===== src/rtl/haar_pkg.sv =====
// Shared window geometry, derived address width and builder FSM encoding
// for the integral-image path.
package haar_pkg;

  localparam int WIN_W = 20;
  localparam int WIN_H = 20;
  localparam int PIX_W = 8;
  localparam int II_W  = 32;
  localparam int II_AW = $clog2((WIN_W + 1) * (WIN_H + 1));

  typedef enum logic [2:0] {
    IDLE = 3'd0,
    ZROW = 3'd1,
    ZCOL = 3'd2,
    PIX  = 3'd3,
    DONE = 3'd4
  } ii_state_e;

endpackage


===== src/rtl/ii_line_buf.sv =====
// Column-running-sum line buffer: one combinational read port and one write
// port per cycle, with a whole-buffer clear used when a new window starts.
module ii_line_buf
  import haar_pkg::*;
#(
  parameter int DEPTH = WIN_W + 1,
  parameter int DW    = II_W,
  parameter int AW    = $clog2(WIN_W + 1)
) (
  input  logic          clk_i,
  input  logic          rst_i,
  input  logic          clr_i,
  input  logic [AW-1:0] rd_addr_i,
  output logic [DW-1:0] rd_data_o,
  input  logic          wr_en_i,
  input  logic [AW-1:0] wr_addr_i,
  input  logic [DW-1:0] wr_data_i
);

  localparam logic [AW-1:0] LAST_IDX = AW'(DEPTH - 1);

  logic [DW-1:0] mem_r [DEPTH];

  // storage: async reset and start-of-window clear zero every entry
  always_ff @(posedge clk_i or negedge rst_i) begin
    if (!rst_i) begin
      for (int i = 0; i < DEPTH; i++) mem_r[i] <= '0;
    end else if (clr_i) begin
      for (int i = 0; i < DEPTH; i++) mem_r[i] <= '0;
    end else if (wr_en_i && (wr_addr_i <= LAST_IDX)) begin
      mem_r[wr_addr_i] <= wr_data_i;
    end
  end

  assign rd_data_o = (rd_addr_i <= LAST_IDX) ? mem_r[rd_addr_i] : '0;

endmodule


===== src/rtl/integral_image_builder.sv =====
// Streams a raster-order pixel window in and writes its zero-padded integral
// image out one word per cycle, also accumulating sum and sum-of-squares.
module integral_image_builder
  import haar_pkg::*;
#(
  parameter int WIN_W = haar_pkg::WIN_W,
  parameter int WIN_H = haar_pkg::WIN_H,
  parameter int PIX_W = haar_pkg::PIX_W,
  parameter int II_W  = haar_pkg::II_W
) (
  input  logic                                      clk_i,
  input  logic                                      rst_i,
  input  logic                                      start_i,
  input  logic [PIX_W-1:0]                          pix_data_i,
  input  logic                                      pix_valid_i,
  output logic                                      pix_ready_o,
  output logic [$clog2((WIN_W+1)*(WIN_H+1))-1:0]    ii_addr_wr_o,
  output logic [II_W-1:0]                           ii_data_wr_o,
  output logic                                      ii_val_wr_o,
  output logic [II_W-1:0]                           sum_o,
  output logic [II_W-1:0]                           sqsum_o,
  output logic                                      busy_o,
  output logic                                      done_o
);

  localparam int AW = $clog2((WIN_W + 1) * (WIN_H + 1));
  localparam int XW = $clog2(WIN_W + 1);
  localparam int YW = $clog2(WIN_H + 1);
  localparam logic [XW-1:0] X_LAST = XW'(WIN_W);
  localparam logic [YW-1:0] Y_LAST = YW'(WIN_H);
  localparam logic [XW-1:0] X_ONE  = XW'(1);
  localparam logic [YW-1:0] Y_ONE  = YW'(1);
  localparam logic [AW-1:0] A_ONE  = AW'(1);

  ii_state_e       state_r, state_s;
  logic [XW-1:0]   x_r, x_s;
  logic [YW-1:0]   y_r, y_s;
  logic [AW-1:0]   addr_r, addr_s;
  logic [II_W-1:0] rowsum_r, rowsum_s, sum_r, sum_s, sqsum_r, sqsum_s;
  logic            act_s, lb_clr_s, lb_we_s, accept_s;
  logic [AW-1:0]   act_addr_s;
  logic [II_W-1:0] act_data_s, lb_rd_s, pix_ext_s, pix_sq_s, ii_s;
  logic            wr_val_r, done_r, busy_r, ready_r;
  logic [AW-1:0]   wr_addr_r;
  logic [II_W-1:0] wr_data_r;

  ii_line_buf #(.DEPTH(WIN_W + 1), .DW(II_W), .AW(XW)) u_line_buf (
    .clk_i     (clk_i),
    .rst_i     (rst_i),
    .clr_i     (lb_clr_s),
    .rd_addr_i (x_r),
    .rd_data_o (lb_rd_s),
    .wr_en_i   (lb_we_s),
    .wr_addr_i (x_r),
    .wr_data_i (ii_s)
  );

  assign pix_ext_s = II_W'(pix_data_i);
  assign pix_sq_s  = pix_ext_s * pix_ext_s;
  assign ii_s      = lb_rd_s + rowsum_r + pix_ext_s;
  assign accept_s  = ready_r & pix_valid_i;

  // next-state and per-cycle write action; the address counter tracks y*(WIN_W+1)+x
  always_comb begin
    state_s    = state_r;
    x_s        = x_r;
    y_s        = y_r;
    addr_s     = addr_r;
    rowsum_s   = rowsum_r;
    sum_s      = sum_r;
    sqsum_s    = sqsum_r;
    act_s      = 1'b0;
    act_addr_s = addr_r;
    act_data_s = '0;
    lb_clr_s   = 1'b0;
    lb_we_s    = 1'b0;
    case (state_r)
      IDLE: begin
        if (start_i) begin
          // the address-0 zero goes out on the start cycle so the write
          // stream begins immediately; ZROW then covers x = 1..WIN_W
          state_s    = ZROW;
          x_s        = X_ONE;
          y_s        = '0;
          addr_s     = A_ONE;
          rowsum_s   = '0;
          sum_s      = '0;
          sqsum_s    = '0;
          lb_clr_s   = 1'b1;
          act_s      = 1'b1;
          act_addr_s = '0;
        end else begin
          state_s = IDLE;
        end
      end
      ZROW: begin
        act_s  = 1'b1;
        addr_s = addr_r + A_ONE;
        if (x_r == X_LAST) begin
          state_s = ZCOL;
          y_s     = Y_ONE;
        end else begin
          x_s = x_r + X_ONE;
        end
      end
      ZCOL: begin
        act_s    = 1'b1;
        addr_s   = addr_r + A_ONE;
        rowsum_s = '0;
        x_s      = X_ONE;
        state_s  = PIX;
      end
      PIX: begin
        if (accept_s) begin
          act_s      = 1'b1;
          act_data_s = ii_s;
          lb_we_s    = 1'b1;
          addr_s     = addr_r + A_ONE;
          rowsum_s   = rowsum_r + pix_ext_s;
          sum_s      = sum_r + pix_ext_s;
          sqsum_s    = sqsum_r + pix_sq_s;
          if (x_r != X_LAST) begin
            x_s = x_r + X_ONE;
          end else if (y_r == Y_LAST) begin
            state_s = DONE;
          end else begin
            y_s     = y_r + Y_ONE;
            state_s = ZCOL;
          end
        end else begin
          state_s = PIX;
        end
      end
      DONE: begin
        state_s = IDLE;
      end
      default: begin
        state_s = IDLE;
      end
    endcase
  end

  // FSM state, counters and accumulators
  always_ff @(posedge clk_i or negedge rst_i) begin
    if (!rst_i) begin
      state_r  <= IDLE;
      x_r      <= '0;
      y_r      <= '0;
      addr_r   <= '0;
      rowsum_r <= '0;
      sum_r    <= '0;
      sqsum_r  <= '0;
    end else begin
      state_r  <= state_s;
      x_r      <= x_s;
      y_r      <= y_s;
      addr_r   <= addr_s;
      rowsum_r <= rowsum_s;
      sum_r    <= sum_s;
      sqsum_r  <= sqsum_s;
    end
  end

  // registered write port and status outputs
  always_ff @(posedge clk_i or negedge rst_i) begin
    if (!rst_i) begin
      wr_val_r  <= 1'b0;
      wr_addr_r <= '0;
      wr_data_r <= '0;
      done_r    <= 1'b0;
      busy_r    <= 1'b0;
      ready_r   <= 1'b0;
    end else begin
      wr_val_r  <= act_s;
      wr_addr_r <= act_s ? act_addr_s : '0;
      wr_data_r <= act_data_s;
      done_r    <= (state_r == DONE);
      busy_r    <= (state_s != IDLE);
      ready_r   <= (state_s == PIX);
    end
  end

  assign ii_val_wr_o  = wr_val_r;
  assign ii_addr_wr_o = wr_addr_r;
  assign ii_data_wr_o = wr_data_r;
  assign done_o       = done_r;
  assign busy_o       = busy_r;
  assign pix_ready_o  = ready_r;
  assign sum_o        = sum_r;
  assign sqsum_o      = sqsum_r;

endmodule


===== config.mk =====
export PLATFORM = asap7
export DESIGN_NAME = integral_image_builder
export DESIGN_NICKNAME = d
export VERILOG_FILES = /design/src/rtl/haar_pkg.sv /design/src/rtl/ii_line_buf.sv /design/src/rtl/integral_image_builder.sv
export SDC_FILE = /design/constraint.sdc
export NUM_CORES = 2
export LEC_CHECK = 0
export BUFFER_PORTS_ARGS = -buffer_cell BUFx4_ASAP7_75t_R
export CORE_ASPECT_RATIO = 0.8
export CORE_MARGIN = 1
export CORE_UTILIZATION = 23
export CORNER = WC
export DETAILED_ROUTE_END_ITERATION = 12
export GPL_ROUTABILITY_DRIVEN = 0
export PLACE_DENSITY = 0.48
export REMOVE_ABC_BUFFERS = 1
export SYNTH_ARGS = -nofsm -noshare
export SYNTH_HDL_FRONTEND = slang
export SYNTH_SLANG_ARGS = --single-unit

===== constraint.sdc =====
# times in ps, capacitances in fF
create_clock -name clk_i -period 4180 [get_ports clk_i]
set_input_delay 836 -clock clk_i [delete_from_list [all_inputs] [get_ports clk_i]]
set_output_delay 836 -clock clk_i [all_outputs]
set_load 2 [all_outputs]

; ---- After elaboration in Yosys (flattened, before gate mapping)
; Index checks and enable logic that the tools add are counted.
[classes]
addsub = 8
n_mul = 1
order_cmp = 3
eq_ne = 15
muxes = 46
n_bitwise = 2
n_reduce_logical = 16
[ops]
columns = op, n
row1 = 2-to-1 mux 672 bit, 2
row2 = bitwise mux 672 bit, 1
row3 = 2-to-1 mux 32 bit, 10
row4 = binary-select mux 32 bit (select 5 bit), 1
row5 = demux 32 bit (select 5 bit), 1
row6 = one-hot mux 32 bit (2 select lines), 2
row7 = adder 32 x 8 -> 32 bit, 3
row8 = one-hot mux 32 bit (3 select lines), 1
row9 = 2-to-1 mux 5 bit, 9
row10 = 2-to-1 mux 9 bit, 5
row11 = adder 32 x 16 -> 32 bit, 1
row12 = adder 32 bit, 1
row13 = one-hot mux 9 bit (3 select lines), 1
row14 = one-hot mux 5 bit (4 select lines), 1
row15 = multiplier 8 x 8 -> 16 bit, 1
row16 = one-hot mux 5 bit (3 select lines), 1
row17 = "!= test 2 bit, second input constant", 7
row18 = 2-to-1 mux 3 bit, 4
row19 = one-hot mux 3 bit (4 select lines), 1
row20 = nonzero test 3 bit, 4
row21 = "adder 5 x 1 -> 5 bit, second input constant", 2
row22 = "== test 5 bit, second input constant", 2
row23 = "adder 9 x 1 -> 9 bit, second input constant", 1
row24 = "== test 3 x 2 -> 1 bit, second input constant", 3
row25 = 18 further kinds, 26
[word_totals]
register_bits = 835
out_inout_bits = 109
word_cells = 125

; ---- Logic depth before layout (Yosys ltp)
[depth]
ltp_word = 10
ltp_mapped = 33
mapped_depth_nobuf = 22

; ---- Cells and area by module
; A second synthesis with hierarchy kept.
[unflattened]
hier_cells = 5490
area_unflattened_um2 = 773.440
[by_module_without_submodules]
columns = module, n_inst, cells_per_inst, area_per_inst_um2, seq_area_each_um2
row1 = ii_line_buf, 1, 4064, 584.075, 254.742
row2 = integral_image_builder, 1, 1426, 189.365, 61.790

; ---- Worst setup path after synthesis
; No wires, ideal clock.
[synth_timing]
kind = input -> register
from = in pix_data_i[6]
to = reg sqsum_r[24], in the netlist sqsum_o[24]
arrival_time_ps = 1950.4
required_ps = 4146.7
slack_ps = 2196.3
path_stages = 23
n_path_buf = 2
cell_sequence = BUFx2 > INVx1 > OA211x2 > OR2x2 > XNOR2x2 > FAx1 > FAx1 > INVx1 > FAx1 > MAJx2 > MAJx2 > OA211x2 > OR3x1 > AOI22x1 > NAND3x1 > AOI21x1 > OAI22x1 > OA21x2 > AO21x1 > OR3x1 > OAI21x1 > OA211x2 > BUFx2
[synth_between]
elab_chain_cells = 4
[synth_lines]
columns = item, line
row1 = "start, declared", integral_image_builder.sv:14  ; input logic [PIX_W-1:0] pix_data_i,
row2 = multiplier 8 x 8 -> 16 bit, integral_image_builder.sv:59  ; assign pix_sq_s = pix_ext_s * pix_ext_s;
row3 = adder 32 x 16 -> 32 bit, integral_image_builder.sv:121  ; sqsum_s = sqsum_r + pix_sq_s;
row4 = 2-to-1 mux 32 bit, integral_image_builder.sv:114  ; if (accept_s) begin
row5 = one-hot mux 32 bit (2 select lines), integral_image_builder.sv:77  ; case (state_r)
row6 = "end signal, assigned", integral_image_builder.sv:160  ; sqsum_r <= sqsum_s;
row7 = "end, declared", integral_image_builder.sv:39  ; logic [II_W-1:0] rowsum_r, rowsum_s, sum_r, sum_s, sqsum_r, sqsum_s;
; No other way between the ends. The select of a mux whose other input is x is not followed.
; A chain may end at the register's enable or synchronous reset.

; ---- Final worst setup path
[layout_timing]
from = in pix_data_i[6]
to = reg sqsum_r[31], in the netlist sqsum_o[31]
; Same word-level chain as after synthesis.

==> flow_metrics.env <==
export IMPL_status="finished clean"
export IMPL_postCtsSetupRepairBufs=0
export IMPL_cp_arrival_ps=2080
export IMPL_diodes=0
export IMPL_clk_pin_slew_ps=22
export IMPL_synth_area_leaders="DFFASRHQNx1 (43%), OAI21x1 (10%), OR3x1 (7.1%)"
export IMPL_fp_dieH_microns=52.34
export IMPL_p_clk_share_pct=14.1
export IMPL_rsz0062_at_grt="false"
export IMPL_dpl_cell_area_sq_um=768.8
export IMPL_dp_hpwl_microns=15130
export IMPL_max_stage_delay_ps=142
export IMPL_start_kind="input pin"
export IMPL_cts_buffer_depth=3
export IMPL_synth_top_flop_cell="DFFASRHQNx1"
export IMPL_synth_area_sq_um=728.4
export IMPL_post_route_min_period_ps=1987
export IMPL_yosys_warnings=1
export IMPL_slew_headroom_pct=10.62
export IMPL_fillCellCount=13536
export IMPL_synth_seq_cells=835
export IMPL_layout_nets=5842
export IMPL_via_per_inst=8.774
export IMPL_grt_total_usage_pct=8.231
export IMPL_multi_input_area_sq_um=355.3
export IMPL_p_switching_uw=608.4
export IMPL_wire_per_inst_microns=3.784
export IMPL_cts_tree="built"
export IMPL_final_util_pct=25.24
export IMPL_path_cells="BUFx4 -> INVx1 -> OA211x2 -> OR2x2 -> XNOR2x2 -> FAx1 -> FAx1 -> INVx1 -> FAx1 -> MAJx2 -> MAJx2 -> AO211x2 -> NAND2x1 -> AO221x1 -> AOI21x1 -> OA21x2 -> OR4x1 -> OR5x1 -> XNOR2x2 -> AND2x2"
export IMPL_syn_area_per_cell_sq_um=0.1426
export IMPL_async_flop_share_pct=100.0
export IMPL_grt_max_degree=82
export IMPL_die_area_sq_um=3398
export IMPL_core_region_area_sq_um=3157
export IMPL_cts_root_buf="BUFx16f"
export IMPL_hp_class="flop to flop"
export IMPL_seqPwrFrac_pct=24.7
export IMPL_syn_inst=5109
export IMPL_synth_top_area_share_pct=43.45
export IMPL_leakage_nw=7929
export IMPL_power_density_nw_per_um2=1615
export IMPL_final_area_sq_um=796.7
export IMPL_die_x_microns=64.92
export IMPL_regArea_sq_um=316.5
export IMPL_cpMostUsedCell="FAx1"
export IMPL_htree_levels=2
export IMPL_skew_ps=20.25
export IMPL_fmax_mhz=503.1
export IMPL_clk_latency_ps=137
export IMPL_drive_gt1_share_pct=21.86
export IMPL_postRouteAntennaNets=0
export IMPL_tightest_slew_ps=286.0
export IMPL_rows=186
export IMPL_required_ps=4273
export IMPL_cts_resized=0
export IMPL_grt_pass1_vias=45769
export IMPL_hold_buffers=0
export IMPL_grt_first_pass_wirelength_microns=33230
export IMPL_tns_ps=0
export IMPL_yosysSeqAreaShare_pct=43.45
export IMPL_cts_buffers=49
export IMPL_io_pins=121
export IMPL_dr_pass1_iters=4
export IMPL_hold_viol=0
export IMPL_synth_cell_types=51
export IMPL_start_util_pct=23.08
export IMPL_grt_overflow_total=0
export IMPL_detail_route_iter0_violations=1666
export IMPL_sw_frac_of_total_pct=47.28
export IMPL_finalSetupViolations=0
export IMPL_power_frac_comb_pct=61.2
export IMPL_cap_violations=0
export IMPL_drc_errors=0
export IMPL_ir_worst_vdd_uv=1486
export IMPL_wl_microns=24170
export IMPL_vias=56057
export IMPL_crit_type="input pin to flop"
export IMPL_finalWorstSetupSlack_ps=2193
export IMPL_cts_sinks=835
export IMPL_drv_slew=0
export IMPL_area_delta_synth_final_pct=9.375
export IMPL_worstSetupEndpointType="flop"
export IMPL_hold_worst_slack_ps=84.32
export IMPL_p_int_uw=670.5
export IMPL_critPathMaxFanout=18
export IMPL_pre_cts_ws_ps=2074
export IMPL_portBuffers=120
export IMPL_yosys_area_top_type="DFFASRHQNx1"
export IMPL_period_share_pct=47.55
export IMPL_cpMaxStageDelayCell="FAx1"
-- worst max-delay path: cells and delay by family --
| family | cells | cell delay (ps) |
|---|---|---|
| compound gates | 5 | 229 |
| buf+inv | 3 | 178 |
| xor+xnor | 2 | 107 |
| fa+ha+maj | 5 | 434 |
| simple gates | 5 | 283 |
-- stage by stage --
step,instances,power (mW)
after floorplan,5477,1.025
after global placement,6298,1.098
after detailed placement,6298,1.101
after CTS,6389,1.283
after global routing,6389,1.329
final,6389,1.287
-- routing by layer --
metal / GRT usage [%] / routed length [microns] / vias to the layer above
M1: - / - / 17944
M2: 21.44 / 10000 / 33693
M3: 15.72 / 11070 / 4120
M4: 2.291 / 2701 / 298
M5: 0.8384 / 392 / 2
M6: 0 / 3 / 0
M7: 0 / 0 / -
-- synthesized netlist by cell type, types with 27 or more instances --
| master | count |
|---|---|
| XNOR2x2 | 129 |
| OAI21x1 | 646 |
| INVx1 | 439 |
| NAND2x1 | 297 |
| AND3x1 | 207 |
| AND2x2 | 173 |
| MAJx2 | 44 |
| AO21x1 | 298 |
| OA211x2 | 205 |
| BUFx3 | 32 |
| OR3x1 | 590 |
| OAI22x1 | 28 |
| BUFx2 | 408 |
| OA21x2 | 187 |
| OR4x1 | 32 |
| AOI21x1 | 30 |
| NOR2x1 | 100 |
| OR2x2 | 115 |
| DFFASRHQNx1 | 835 |
| XOR2x2 | 27 |
| FAx1 | 41 |
| AO32x1 | 42 |
-- flip-flops by register name, indices dropped and copies added (netlist names) --
signal and flops:
addr_r 9, ii_val_wr_o 1, x_r 5, rowsum_r 32, sum_o 32, y_r 5, ii_data_wr_o 32, done_o 1
busy_o 1, pix_ready_o 1, state_r 3, sqsum_o 32, ii_addr_wr_o 9, u_line_buf.mem_r 672
-- layout by cell type (no fill, tap or decap), types with 10 or more instances in the layout --
cell type | Yosys | routed
AND2x2 | 173 | 173
AND3x1 | 207 | 207
AND4x1 | 20 | 19
AO211x2 | 15 | 15
AO21x1 | 298 | 298
AO221x1 | 21 | 21
AO22x1 | 18 | 18
AO32x1 | 42 | 42
AOI211x1 | 10 | 10
AOI21x1 | 30 | 30
AOI22x1 | 17 | 17
BUFx10 | 0 | 12
BUFx2 | 408 | 87
BUFx24 | 0 | 44
BUFx3 | 32 | 24
BUFx4 | 0 | 119
BUFx5 | 0 | 30
DFFASRHQNx1 | 835 | 835
FAx1 | 41 | 41
INVx1 | 439 | 439
MAJx2 | 44 | 44
NAND2x1 | 297 | 297
NOR2x1 | 100 | 100
OA211x2 | 205 | 205
OA21x2 | 187 | 187
OAI21x1 | 646 | 646
OAI22x1 | 28 | 28
OR2x2 | 115 | 115
OR3x1 | 590 | 590
OR4x1 | 32 | 32
OR5x1 | 20 | 20
TIEHIx1 | 1 | 835
XNOR2x2 | 129 | 129
XOR2x2 | 27 | 27
-- layout make-up --
cell class	count	area share [%]
clock inverter	18	0.3642
tap	560	2.050
clock buffer	73	3.137
inverter	443	2.458
multi-input combinational	3364	44.59
timing repair buffer	261	3.089
tie	835	4.584
sequential	835	39.73
-- cells by family after synthesis --
| group | Yosys count | synth area share [%] |
|---|---|---|
| compound gates | 1542 | 23.97 |
| xor+xnor | 157 | 3.459 |
| fa+ha+maj | 85 | 1.941 |
| buf+inv | 909 | 7.772 |
| flops | 835 | 43.45 |
| other cells | 1 | 0.006005 |
| simple gates | 1580 | 19.40 |
-- power by group through the flow --
| stage | combinational [mW] | sequential, mW | clock, mW |
|---|---|---|---|
| 5_1_grt | 0.817 | 0.323 | 0.189 |
| 6_report | 0.787 | 0.318 | 0.181 |
| 3_5_place_dp | 0.780 | 0.321 | 0 |
| 2_1_floorplan | 0.693 | 0.331 | 0 |
| 4_1_cts | 0.782 | 0.318 | 0.183 |
| 3_3_place_gp | 0.777 | 0.321 | 0 |
-- path summary, 6_finish.rpt --
| check | depth (start not counted) | start | slack (ps) | endpoint |
|---|---|---|---|---|
| min | 1 | u_line_buf.mem_r[4]$_DFFE_PN0P_ | 84 | u_line_buf.mem_r[4]$_DFFE_PN0P_ |
| max reg2reg | 25 | x_r[0]$_DFFE_PN0P_ | 2329 | u_line_buf.mem_r[285]$_DFFE_PN0P_ |
| max in group asynchronous | 4 | rst_i | 2941 | u_line_buf.mem_r[202]$_DFFE_PN0P_ |
| min reg2reg | 1 | u_line_buf.mem_r[4]$_DFFE_PN0P_ | 84 | u_line_buf.mem_r[4]$_DFFE_PN0P_ |
| max | 20 | pix_data_i[6] | 2193 | sqsum_o[31]$_DFFE_PN0P_ |
| min in group asynchronous | 1 | rst_i | 704 | sum_o[31]$_DFFE_PN0P_ |
Power figures use the tool's default switching activity.
